==> src/rtl/ps2_scancode_rx.sv <==
// PS/2 device-to-host receiver: synchronises and deglitches the pins,
// deserialises 11-bit frames and folds E0/F0 prefixes into flags.
module ps2_scancode_rx #(
  parameter int FILTER_LEN     = 8,
  parameter int TIMEOUT_CYCLES = 50000
) (
  input  logic       clk,
  input  logic       reset,
  input  logic       clkps2,
  input  logic       dataps2,
  output logic [7:0] scancode,
  output logic       extended,
  output logic       released,
  output logic       code_valid,
  output logic       frame_error
);

  localparam int TW = $clog2(TIMEOUT_CYCLES + 1);
  localparam logic [TW-1:0] T_LAST = TW'(TIMEOUT_CYCLES - 1);

  typedef enum logic [1:0] {
    IDLE,
    DATA,
    PARITY,
    STOP
  } state_t;

  logic [1:0]            clk_sync;
  logic [1:0]            dat_sync;
  logic [FILTER_LEN-1:0] flt;
  logic                  clk_f;
  logic                  clk_lvl;
  logic                  fall_tick;
  logic                  dat;

  state_t        state;
  logic [2:0]    bit_cnt;
  logic [7:0]    shreg;
  logic          par_bit;
  logic          pend_ext;
  logic          pend_rel;
  logic [TW-1:0] tcnt;

  assign dat = dat_sync[1];

  // The filtered level only moves once every tap agrees; otherwise it holds.
  always_comb begin
    clk_lvl = clk_f;
    if (flt == '0) clk_lvl = 1'b0;
    else if (&flt) clk_lvl = 1'b1;
  end

  assign fall_tick = clk_f & ~clk_lvl;

  // Two-flop synchronisers on both raw pins.
  always_ff @(posedge clk) begin
    if (!reset) begin
      clk_sync <= 2'b11;
      dat_sync <= 2'b11;
    end else begin
      clk_sync <= {clk_sync[0], clkps2};
      dat_sync <= {dat_sync[0], dataps2};
    end
  end

  // Glitch filter shift register and the held filtered clock level.
  always_ff @(posedge clk) begin
    if (!reset) begin
      flt   <= '1;
      clk_f <= 1'b1;
    end else begin
      flt   <= {flt[FILTER_LEN-2:0], clk_sync[1]};
      clk_f <= clk_lvl;
    end
  end

  // Frame FSM, prefix folding, timeout and registered strobes.
  always_ff @(posedge clk) begin
    if (!reset) begin
      state       <= IDLE;
      bit_cnt     <= 3'd0;
      shreg       <= 8'h00;
      par_bit     <= 1'b0;
      pend_ext    <= 1'b0;
      pend_rel    <= 1'b0;
      tcnt        <= '0;
      scancode    <= 8'h00;
      extended    <= 1'b0;
      released    <= 1'b0;
      code_valid  <= 1'b0;
      frame_error <= 1'b0;
    end else begin
      code_valid  <= 1'b0;
      frame_error <= 1'b0;

      if (state == IDLE || fall_tick) tcnt <= '0;
      else if (tcnt != T_LAST) tcnt <= tcnt + 1'b1;

      if (state != IDLE && !fall_tick && tcnt == T_LAST) begin
        state       <= IDLE;
        frame_error <= 1'b1;
        pend_ext    <= 1'b0;
        pend_rel    <= 1'b0;
      end else if (fall_tick) begin
        unique case (state)
          IDLE: begin
            if (!dat) begin
              state   <= DATA;
              bit_cnt <= 3'd0;
            end else begin
              frame_error <= 1'b1;
              pend_ext    <= 1'b0;
              pend_rel    <= 1'b0;
            end
          end
          DATA: begin
            shreg   <= {dat, shreg[7:1]};
            bit_cnt <= bit_cnt + 3'd1;
            if (bit_cnt == 3'd7) state <= PARITY;
          end
          PARITY: begin
            par_bit <= dat;
            state   <= STOP;
          end
          STOP: begin
            state <= IDLE;
            if (dat && (^{shreg, par_bit})) begin
              if (shreg == 8'hE0) begin
                pend_ext <= 1'b1;
              end else if (shreg == 8'hF0) begin
                pend_rel <= 1'b1;
              end else begin
                scancode   <= shreg;
                extended   <= pend_ext;
                released   <= pend_rel;
                code_valid <= 1'b1;
                pend_ext   <= 1'b0;
                pend_rel   <= 1'b0;
              end
            end else begin
              frame_error <= 1'b1;
              pend_ext    <= 1'b0;
              pend_rel    <= 1'b0;
            end
          end
        endcase
      end
    end
  end

endmodule

==> config.mk <==
export PLATFORM = asap7
export DESIGN_NAME = ps2_scancode_rx
export DESIGN_NICKNAME = d
export VERILOG_FILES = /design/src/rtl/ps2_scancode_rx.sv
export SDC_FILE = /design/constraint.sdc
export NUM_CORES = 1
export LEC_CHECK = 0
export BUFFER_PORTS_ARGS = -buffer_cell BUFx2_ASAP7_75t_R
export CAP_MARGIN = 20
export CORE_UTILIZATION = 50
export CORNER = WC
export CTS_BUF_LIST = BUFx2_ASAP7_75t_R BUFx4_ASAP7_75t_R BUFx8_ASAP7_75t_R
export DETAILED_ROUTE_END_ITERATION = 8
export PLACE_DENSITY = 0.79
export SLEW_MARGIN = 15
export SYNTH_ARGS = -nofsm -noshare
export SYNTH_HDL_FRONTEND = slang
export SYNTH_SLANG_ARGS = --single-unit
==> constraint.sdc <==
# times in ps, capacitances in fF
create_clock -name clk -period 1350 [get_ports clk]
set_clock_uncertainty 20 [all_clocks]
set_input_delay 135 -clock clk [delete_from_list [all_inputs] [get_ports clk]]
set_output_delay 135 -clock clk [all_outputs]
set_load 2 [all_outputs]
# [Word-level counts from Yosys, hierarchy flattened]
# Index checks and enable logic that the tools add are counted.
[op_classes] n_addsub=2 multipliers=0 div_mod_pow=0 n_lt_le_gt_ge=0 n_eq_ne=13 shift=0 mux=22 bitwise_logic=9 n_reduce_logical=22
[ops] operator="$add A16 B1 Y16 const B" count=1
[ops] operator="$eq A16 B16 Y1 const B" count=1
[ops] operator="$eq A8 B8 Y1 const B" count=2
[ops] operator="$ne A16 B16 Y1 const B" count=1
[ops] operator="$mux W1" count=14
[ops] operator="$reduce_and A4 Y1" count=3
[ops] operator="$reduce_and A3 Y1" count=3
[ops] operator="$reduce_xor A9 Y1" count=1
[ops] operator="$logic_not A8 Y1" count=1
[ops] operator="$not A1 Y1" count=8
[ops] operator="$pmux W2 S4" count=1
[ops] operator="$reduce_and A8 Y1" count=1
[ops] operator="$ne A2 B2 Y1 const B" count=3
[ops] operator="$pmux W1 S2" count=3
[ops] operator="$pmux W3 S2" count=1
[ops] operator="$reduce_and A6 Y1" count=1
[ops] operator="$reduce_bool A2 Y1" count=3
[ops] operator="$reduce_or A6 Y1" count=1
[ops] operator="$eq A2 B2 Y1 const B" count=2
[ops] operator="$mux W2" count=2
[ops] operator="$ne A4 B4 Y1 const B" count=1
[ops] operator="$reduce_or A2 Y1" count=2
[ops] operator="$add A3 B1 Y3 const B" count=1
[ops] operator="$eq A3 B3 Y1 const B" count=1
[ops] operator="8 further kinds" count=10
[totals] regBits=57 latch_bits=0 ram_bits=0 romBits=0 in_bits=4 out_inout_bits=12 elab_cells=84 mem_count=0

# [Depth between registers and ports, before layout]
# Gate-level depths: netlist of run 1.
[logic_depth] ltp_word=10 mapped_depth=9 mapped_depth_nobuf=6

# [Least setup slack after synthesis of run 1]
# Ideal clock, no wire load.
[synth_path] kind="reg-to-reg" from="register tcnt[0]" to="register tcnt[15]" setup_ps=27.6 t_arrival_ps=470.3 required_time_ps=1302.4 path_slack_ps=832.1 path_stages_with_launch=7 path_buffers=0 period_less_slack_ps=517.9 path_cell_list="DFFHQNx1 > OR5x1 > OR5x1 > OR3x1 > OR3x1 > XOR2x2 > AND2x4"
[synth_via] elab_chain_cells=1 word_cells_on_any_way=2 classes_between="1 x add/sub; 1 x eq/ne"
[synth_rtl] item="start, declared" line_no="42" rtl="logic [TW-1:0] tcnt;"
[synth_rtl] item="start signal, assigned" line_no="97" rtl="else if (tcnt != T_LAST) tcnt <= tcnt + 1'b1;"
[synth_rtl] item="$add A16 B1 Y16 / $ne A16 B16 Y1 (equally long branches)" line_no="97"
# Several ways; a longest one is shown, not always the timed one.
# A chain may end at the register's enable or synchronous reset.

# [Final worst setup path of run 1]
# Same ends and word-level chain as after synthesis.

==> results of run 1 <==
synth_stat cells (all sizes together):
cell type / n / share of area
DFFHQN: 57 / 0.45
INV: 37 / 0.044
NAND2: 33 / 0.078
BUF: 28 / 0.057
OA211: 20 / 0.063
AND3: 18 / 0.043
OR3: 13 / 0.031
OR5: 10 / 0.032
OA21: 9 / 0.025
OR2: 9 / 0.021
XNOR2: 7 / 0.032
OR4: 6 / 0.017
AND2: 5 / 0.013
AND4: 5 / 0.014
OAI21: 5 / 0.016
XOR2: 5 / 0.022
NOR2: 4 / 0.0095
AO21: 3 / 0.0071
AOI221: 3 / 0.017
AND5: 1 / 0.0032
AOI21: 1 / 0.0032
NAND3: 1 / 0.0043
state kept, by name, summed over array words and instances, names as in the netlist:
register / count
tcnt: 16
flt: 8
scancode: 8
shreg: 8
bit_cnt: 3
clk_sync: 2
dat_sync: 2
state: 2
clk_f: 1
code_valid: 1
extended: 1
frame_error: 1
par_bit: 1
pend_ext: 1
pend_rel: 1
released: 1
logic make-up after synthesis:
kind of cell              count (synthesis)
AOI/OAI and AO/OA                        41
xor gates and xnor gates                 12
buffers and inverters                    65
DFF                                      57
and+or+nand+nor                         105
per-stage QoR:
stage / instances / cell area, sq um
CTS: 345 / 39.2
finish: 345 / 39.2
detailed placement: 329 / 37.7
floorplan: 280 / 37.0
global placement: 329 / 37.7
global route: 345 / 39.2
layer usage:
metal	vias to the layer above	wire, microns	global-route usage
M3	84	248	0.109
M2	1219	232	0.145
M6	0	0	0
M5	0	14	0.0181
M7	-	0	0
M4	18	35	0.0330
M1	921	-	-
power groups by stage:
stage	logic (W)	clock network (W)	registers, W
2_1_floorplan	0.00000113	0	0.0000411
3_3_place_gp	0.00000126	0	0.0000412
4_1_cts	0.00000127	0.0000270	0.0000395
6_report	0.00000126	0.0000267	0.0000395
5_1_grt	0.00000131	0.0000282	0.0000395
3_5_place_dp	0.00000126	0	0.0000412
worst max-delay path, delay by kind of cell (launching register included):
family / cells / cell delay, ps
AND/OR/NAND/NOR: 5 / 339
XOR/XNOR: 1 / 54
flip-flops: 1 / 113
layout by cell type, fill, tap and decap left out:
cell type,netlist,final
AND3x1,18,18
OR4x1,6,6
DFFHQNx1,57,57
INVx4,0,2
OAI21x1,5,5
XOR2x2,5,5
INVx1,37,37
OR5x1,10,10
NAND3x1,1,1
AND2x4,1,1
INVx2,0,1
OA211x2,20,20
AND2x2,4,4
OR2x2,9,9
INVx3,0,1
NAND2x1,33,33
BUFx8,0,3
AND5x1,1,1
BUFx2,25,24
AO21x1,3,3
AOI21x1,1,1
AND4x1,5,5
NOR2x1,4,4
AOI221x1,3,3
OR3x1,13,13
XNOR2x1,4,4
OA21x2,9,9
XNOR2x2,3,3
layout make-up:
cell class | instances | area, sq um
fillers | 373 | 32.2
flip-flops and latches | 57 | 16.6
multi-input cells | 158 | 16.6
well taps | 62 | 1.81
inverters | 37 | 1.62
clock buffers | 12 | 1.18
repair buffers | 15 | 1.09
clock inverters | 4 | 0.306
path summary, 6_finish.rpt:
| kind | from | end | slack [ps] |
|---|---|---|---|
| worst min-delay path | dat_sync[0]$_SDFF_PN1_ | dat_sync[1]$_SDFF_PN1_ | 43 |
| worst min register to register | dat_sync[0]$_SDFF_PN1_ | dat_sync[1]$_SDFF_PN1_ | 43 |
| worst max register to register | tcnt[0]$_SDFFE_PP0P_ | tcnt[15]$_SDFFE_PP0P_ | 804 |
| worst max-delay path | tcnt[0]$_SDFFE_PP0P_ | tcnt[15]$_SDFFE_PP0P_ | 804 |
==> impl_metrics.ini, run 1 <==
[pwr]
pwr-share-seq = 0.585
total_power_w = 0.0000674
powerDensity_nw_per_um2 = 1720
p_sw_frac = 0.228
p_comb_frac = 0.019
intPower_w = 0.0000516
ir_drop_v = 0.000419
switchingPower_w = 0.0000154
leakagePower_nw = 493
clockPowerShare = 0.396

[clock_network]
cts_max_level = 3
numCtsBuffers = 9
hold_buffers = 0
cts_sinks = 57
cts_root_buf = BUFx2
cts_buffer_depth = 2
cts_resized = 0
clkTransAtPathRegs_ps = 46
cts_tree = done
cts_setup_buffers = 0
clk_latency_ps = 93

[synthesis]
synth_comb_area_leader = simple AND/OR/NAND/NOR gates
synth_seq_area_share = 0.450
synth-seq-cells = 57
avgSynthCellArea_sq_um = 0.132
ys_warn_count = 1
synthAdderAreaFrac = 0
synth_xor_area_frac = 0.0536
synthSimpleGateAreaFrac = 0.265
synth_cell_types = 26
synth_nets = 284
synth_cells = 280
synth_area_sq_um = 37.0
synth_compound_area_frac = 0.131

[layout]
insertedDiodeCount = 0
drive_gt1_frac = 0.290
nets = 282
syn2layout_area_growth_pct = 6.15
postLayoutCoreUtil = 0.549

[setup_path]
crit_arrival_ps = 597
critPathSlowestCell = DFFHQNx1
crit_path_cell_trace = OR5x1, OR5x1, OR3x1, OR3x1, XOR2x2, AND2x4
path_class = reg2reg
end_kind = flop
crit_path_max_fanout = 6
critPathMaxStageDelay_ps = 113
required_ps = 1401
cp-start-kind = flop
ff2ff_path_depth = 6

[sta]
period_needed_ps = 546
hold_viol = 0
fin_tns_setup_ps = 0
slew_headroom = 0.342
fin_crit_sh = 0.405
whs_ps = 42.8
finalMaxSlewViolations = 0
max_freq_mhz = 1830
setup_viol = 0
rsz0062_at_grt = false
fin_ws_ps = 804
worst_pin_slew_ps = 211

[placement]
pre_cts_slack_ps = 814
gp_congestion = 0.498
io_buffers = 15
dpl.hpwl_microns = 367

[floorplanning]
die_area_sq_um = 112
die_height_microns = 10.6
start_util = 0.518
floorplan.rows = 31
boundaryPins = 16
die_w_microns = 10.6
core_sq_um = 71.4

[global_route]
grt_pass1_vias = 1999
grt_usage = 0.0618
grt_pass1_wl_microns = 886
overflow = 0
grt_max_degree = 34

[detailed_routing]
wire_per_inst_microns = 1.54
drc = 0
initialDrtViolationCount = 69
dr.pass1.iters = 2
vias_per_cell = 6.50
ant_nets = 0
wirelength_microns = 530
dr_total_vias = 2242

[min_path]
whs_path_depth = 1
holdCritPathClass = reg2reg

[flow_run]
drv_cap = 0

[outcome]
status = finished clean
Power figures use the tool's default switching activity.
==> inputs of run 2 (changes only) <==
--- a/config.mk
+++ b/config.mk
@@ -11,7 +11,7 @@
 export CORNER = WC
 export CTS_BUF_LIST = BUFx2_ASAP7_75t_R BUFx4_ASAP7_75t_R BUFx8_ASAP7_75t_R
 export DETAILED_ROUTE_END_ITERATION = 8
-export PLACE_DENSITY = 0.79
+export PLACE_DENSITY = 0.82
 export SLEW_MARGIN = 15
 export SYNTH_ARGS = -nofsm -noshare
 export SYNTH_HDL_FRONTEND = slang
==> constraint.sdc (replaced) <==
# times in ps, capacitances in fF
create_clock -name clk -period 500 [get_ports clk]
set_clock_uncertainty 20 [all_clocks]
set_input_delay 50 -clock clk [delete_from_list [all_inputs] [get_ports clk]]
set_output_delay 50 -clock clk [all_outputs]
set_load 2 [all_outputs]
==> run 2 against run 1 <==
Compared with the run above:
- first-iteration DRC count down 51%
- sequential power rose to 2.7 times the previous value
- total power rose to 2.6 times the previous value
- setup slack worse by 780 ps
- maximum frequency up 14%
- via count up 5.0%
- global-route usage up 0.24 points
- die area unchanged
- clock-buffer cell count unchanged
- worst hold slack worse by 21 ps
- design area up 4.2%
- critical path depth unchanged
- critical path type unchanged
- largest cell class unchanged
==> impl_metrics.ini, run 2 (same netlist as run 1, synthesis figures left out) <==
[clock_network]
cts_root_buf = BUFx2
cts_buffer_depth = 2
clk_latency_ps = 91
numCtsBuffers = 9
cts_setup_buffers = 0
cts_resized = 0
hold_buffers = 6
clkTransAtPathRegs_ps = 42
cts_max_level = 3
cts_sinks = 57
cts_tree = done

[pwr]
p_comb_frac = 0.022
leakagePower_nw = 528
ir_drop_v = 0.00121
pwr-share-seq = 0.612
powerDensity_nw_per_um2 = 4250
p_sw_frac = 0.220
intPower_w = 0.000135
clockPowerShare = 0.366
switchingPower_w = 0.0000382

[detailed_routing]
wl_m3_microns = 239
m2_length_microns = 234
dr_total_vias = 2353
wirelength_microns = 533
initialDrtViolationCount = 34
drc = 0
ant_nets = 0
wire_per_inst_microns = 1.44
dr.pass1.iters = 4
vias_per_cell = 6.38
dr_wl_m4_microns = 36

[global_route]
grt_max_degree = 21
overflow = 0
grt_usage = 0.0642
grt_pass1_wl_microns = 926
grt_pass1_vias = 2231

[setup_path]
required_ps = 551
r2r_setup_slack_ps = 21
ff2ff_path_depth = 6
cp-start-kind = flop
timing.rr.end = tcnt[15]$_SDFFE_PP0P_
rr_startpoint = tcnt[3]$_SDFFE_PP0P_
crit_arrival_ps = 530
critPathMaxStageDelay_ps = 96
cp_top_family = simple AND/OR/NAND/NOR gates
crit_buf_inv = 0
critPathSlowestCell = DFFHQNx1
crit_path_cell_trace = OR5x1, OR5x1, OR3x1, OR3x1, XOR2x2, AND2x4
end_kind = flop
path_class = reg2reg
crit_path_max_fanout = 3

[placement]
dpl.cell_count = 348
dpl.hpwl_microns = 391
io_buffers = 15
gp_congestion = 0.528

[min_path]
hold_start = dataps2
whs_path_depth = 4
holdCritPathClass = in2reg
min_delay_worst_endpoint = dat_sync[0]$_SDFF_PN1_

[outcome]
status = finished clean

[layout]
fill_cells = 366
multi_input_area_sq_um = 16.6
top_register = tcnt
nets = 307
final_common_cell = DFFHQNx1
drive_gt1_frac = 0.345
stdcell_count = 369
insertedDiodeCount = 0
syn2layout_area_growth_pct = 10.6
most-common-layout-cells = 57 x DFFHQNx1, 48 x BUFx2, 37 x INVx1
regArea_sq_um = 16.6
largest_reg_flops = 16

[sta]
rsz0062_at_grt = false
fin_crit_sh = 0.958
slew_headroom = 0.620
worst_pin_slew_ps = 122
finalMaxSlewViolations = 0
whs_ps = 21.9
hold_viol = 0
setup_viol = 0
max_freq_mhz = 2090
period_needed_ps = 479

[floorplanning]
die_area_sq_um = 112
die_height_microns = 10.6
die_w_microns = 10.6
start_util = 0.518
boundaryPins = 16
floorplan.rows = 31
core_sq_um = 71.4

[flow_run]
drv_cap = 0
run 2: worst max path at each step:
stage / to / startpoint / cells past startpoint / slack [ps]
detailed placement: tcnt[15]$_SDFFE_PP0P_ / tcnt[3]$_SDFFE_PP0P_ / 6 / 24
CTS: tcnt[15]$_SDFFE_PP0P_ / tcnt[3]$_SDFFE_PP0P_ / 6 / 20
floorplan: tcnt[15]$_SDFFE_PP0P_ / tcnt[0]$_SDFFE_PP0P_ / 6 / -18
finish: tcnt[15]$_SDFFE_PP0P_ / tcnt[3]$_SDFFE_PP0P_ / 6 / 21
global placement: tcnt[15]$_SDFFE_PP0P_ / tcnt[3]$_SDFFE_PP0P_ / 6 / 30
global route: tcnt[15]$_SDFFE_PP0P_ / tcnt[3]$_SDFFE_PP0P_ / 6 / 8
run 2: tightest hold or removal path: stages:
cell and delay (ps):
BUFx2 23, BUFx2 26, BUFx2 26, OR2x2 33
run 2: per-layer routing:
layer | GRT usage | part of all wire
M6 | 0 | 0
M7 | 0 | 0
M3 | 0.117 | 0.45
M2 | 0.143 | 0.44
M4 | 0.0221 | 0.068
M5 | 0.0351 | 0.041
run 2: through the flow:
stage | setup slack [ps] | TNS [ps] | area [sq um] | power (W) | util
final | 20.9 | 0 | 40.9 | 0.000174 | 0.572
after detailed placement | 24.4 | 0 | 39.2 | 0.000114 | 0.548
after CTS | 19.8 | 0 | 40.9 | 0.000174 | 0.572
after global routing | 7.60 | 0 | 40.9 | 0.000178 | 0.572
after floorplan | -17.9 | -17.9 | 37.0 | 0.000113 | -
after global placement | 30.3 | 0 | 39.2 | 0.000114 | 0.548
run 2: final cells by class:
class	instances	share of cell area
clock buffer	12	0.0264
clock inverter	3	0.00464
inverter	37	0.0396
multi-input combinational	158	0.406
sequential	57	0.407
tap	62	0.0442
timing repair buffer	40	0.0721
run 2: power groups by stage:
stage          Combinational (W)  Sequential, W  Clock [W]
2_1_floorplan         0.00000246       0.000111          0
3_3_place_gp          0.00000322       0.000111          0
3_5_place_dp          0.00000324       0.000111          0
4_1_cts               0.00000384       0.000106  0.0000642
5_1_grt               0.00000403       0.000106  0.0000680
6_report              0.00000384       0.000106  0.0000635
==> inputs of run 3 (changes only) <==
--- a/config.mk
+++ b/config.mk
@@ -11,7 +11,7 @@
 export CORNER = WC
 export CTS_BUF_LIST = BUFx2_ASAP7_75t_R BUFx4_ASAP7_75t_R BUFx8_ASAP7_75t_R
 export DETAILED_ROUTE_END_ITERATION = 8
-export PLACE_DENSITY = 0.82
+export PLACE_DENSITY = 0.69
 export SLEW_MARGIN = 15
 export SYNTH_ARGS = -nofsm -noshare
 export SYNTH_HDL_FRONTEND = slang
==> run 3 against run 2 <==
Compared with the run above:
- non-clock buffer count grew 2
- utilization is 0.39 points higher
- setup slack lost 3.4 ps
- design area grew 0.68%
- die area did not move
- largest cell class unchanged
==> impl_metrics.ini, run 3 (same netlist as run 1, synthesis figures left out) <==
[clock_network]
cts_setup_buffers = 0
cts_buffer_depth = 2
numCtsBuffers = 9
cts_resized = 0
clkTransAtPathRegs_ps = 43
cts_max_level = 3
clk_latency_ps = 91
hold_buffers = 5
cts_tree = done
cts_sinks = 57
cts_root_buf = BUFx2

[placement]
io_buffers = 15
gp_congestion = 0.526
pre_cts_slack_ps = 22.6
dpl.hpwl_microns = 394
place_area_sq_um = 39.4

[floorplanning]
die_height_microns = 10.6
die_w_microns = 10.6
start_util = 0.518
core_sq_um = 71.4
die_area_sq_um = 112
boundaryPins = 16
floorplan.rows = 31

[detailed_routing]
drc = 0
wirelength_microns = 555
vias_per_cell = 6.20
wire_per_inst_microns = 1.50
dr_wl_m4_microns = 32
ant_nets = 0
wl_m3_microns = 235
dr_total_vias = 2299
initialDrtViolationCount = 75
dr.pass1.iters = 4
m2_length_microns = 269

[layout]
largest_reg_flops = 16
syn2layout_area_growth_pct = 11.3
insertedDiodeCount = 0
most-common-layout-cells = 57 x DFFHQNx1, 50 x BUFx2, 37 x INVx1
postLayoutCoreUtil = 0.576
fill_cells = 354
nets = 309
top_register = tcnt
design_area_sq_um = 41.1
final_common_cell = DFFHQNx1
drive_gt1_frac = 0.350

[setup_path]
end_kind = flop
ff2ff_path_depth = 6
crit_path_cell_trace = OR5x1, OR5x1, OR3x1, OR3x1, XOR2x2, AND2x4
crit_arrival_ps = 533
required_ps = 551
crit_path_max_fanout = 4
cp-start-kind = flop
path_class = reg2reg
critPathMaxStageDelay_ps = 87
critPathSlowestCell = DFFHQNx1

[sta]
slew_headroom = 0.591
worst_pin_slew_ps = 131
max_freq_mhz = 2070
setup_viol = 0
fin_crit_sh = 0.965
whs_ps = 21.4
finalMaxSlewViolations = 0
period_needed_ps = 483
rsz0062_at_grt = false
hold_viol = 0
fin_ws_ps = 17.5

[global_route]
grt_usage = 0.0650
grt_pass1_wl_microns = 937
overflow = 0
grt_max_degree = 27
grt_pass1_vias = 2179

[min_path]
whs_path_depth = 3
holdCritPathClass = in2reg

[outcome]
status = finished clean

[flow_run]
drv_cap = 0

[pwr]
ir_drop_v = 0.00112
leakagePower_nw = 537
powerDensity_nw_per_um2 = 4350
-- run 3: changes by cell type in the layout (fill, tap and decap cells not counted) --
| cell | change |
|---|---|
| INVx4 | +1 |
| INVx2 | -1 |
| INVx3 | -1 |
| BUFx2 | +2 |
| BUFx8 | +1 |
-- run 3: critical path: cells and delay by family (launching register included) --
family / cells / cell delay (ps)
xor+xnor: 1 / 54
flops: 1 / 87
simple gates: 5 / 303
-- run 3: final timing paths --
kind / start / end / slack (ps)
setup / recovery: tcnt[4]$_SDFFE_PP0P_ / tcnt[15]$_SDFFE_PP0P_ / 17
setup reg to reg: tcnt[4]$_SDFFE_PP0P_ / tcnt[15]$_SDFFE_PP0P_ / 17
hold reg to reg: clk_sync[0]$_SDFF_PN1_ / clk_sync[1]$_SDFF_PN1_ / 41
hold / removal: reset / flt[0]$_SDFF_PN1_ / 21
-- run 3: power breakdown --
group	switching [W]	internal, W
sequential	0.000000272	0.000106
clock	0.0000367	0.0000325
combinational	0.00000191	0.00000146
total	0.0000388	0.000140
-- run 3: per-layer routing --
layer | part of all wire | global-route usage
M4 | 0.058 | 0.0203
M5 | 0.031 | 0.0291
M7 | 0 | 0
M3 | 0.42 | 0.112
M2 | 0.48 | 0.160
M6 | 0 | 0
-- run 3: layout make-up --
class / instances / area [sq um] / share of cell area
multi-input cells: 158 / 16.6 / 0.404
inverters: 37 / 1.62 / 0.0393
flip-flops and latches: 57 / 16.6 / 0.404
clock inverters: 2 / 0.146 / 0.00354
clock buffers: 13 / 1.25 / 0.0305
well taps: 62 / 1.81 / 0.0439
repair buffers: 42 / 3.09 / 0.0751
-- run 3: per-stage QoR --
stage / power (W) / TNS [ps] / instances
3_5_place_dp: 0.000114 / 0 / 351
3_3_place_gp: 0.000114 / 0 / 351
4_1_cts: 0.000180 / 0 / 371
6_report: 0.000179 / 0 / 371
5_1_grt: 0.000184 / 0 / 371
2_1_floorplan: 0.000113 / -17.9 / 280
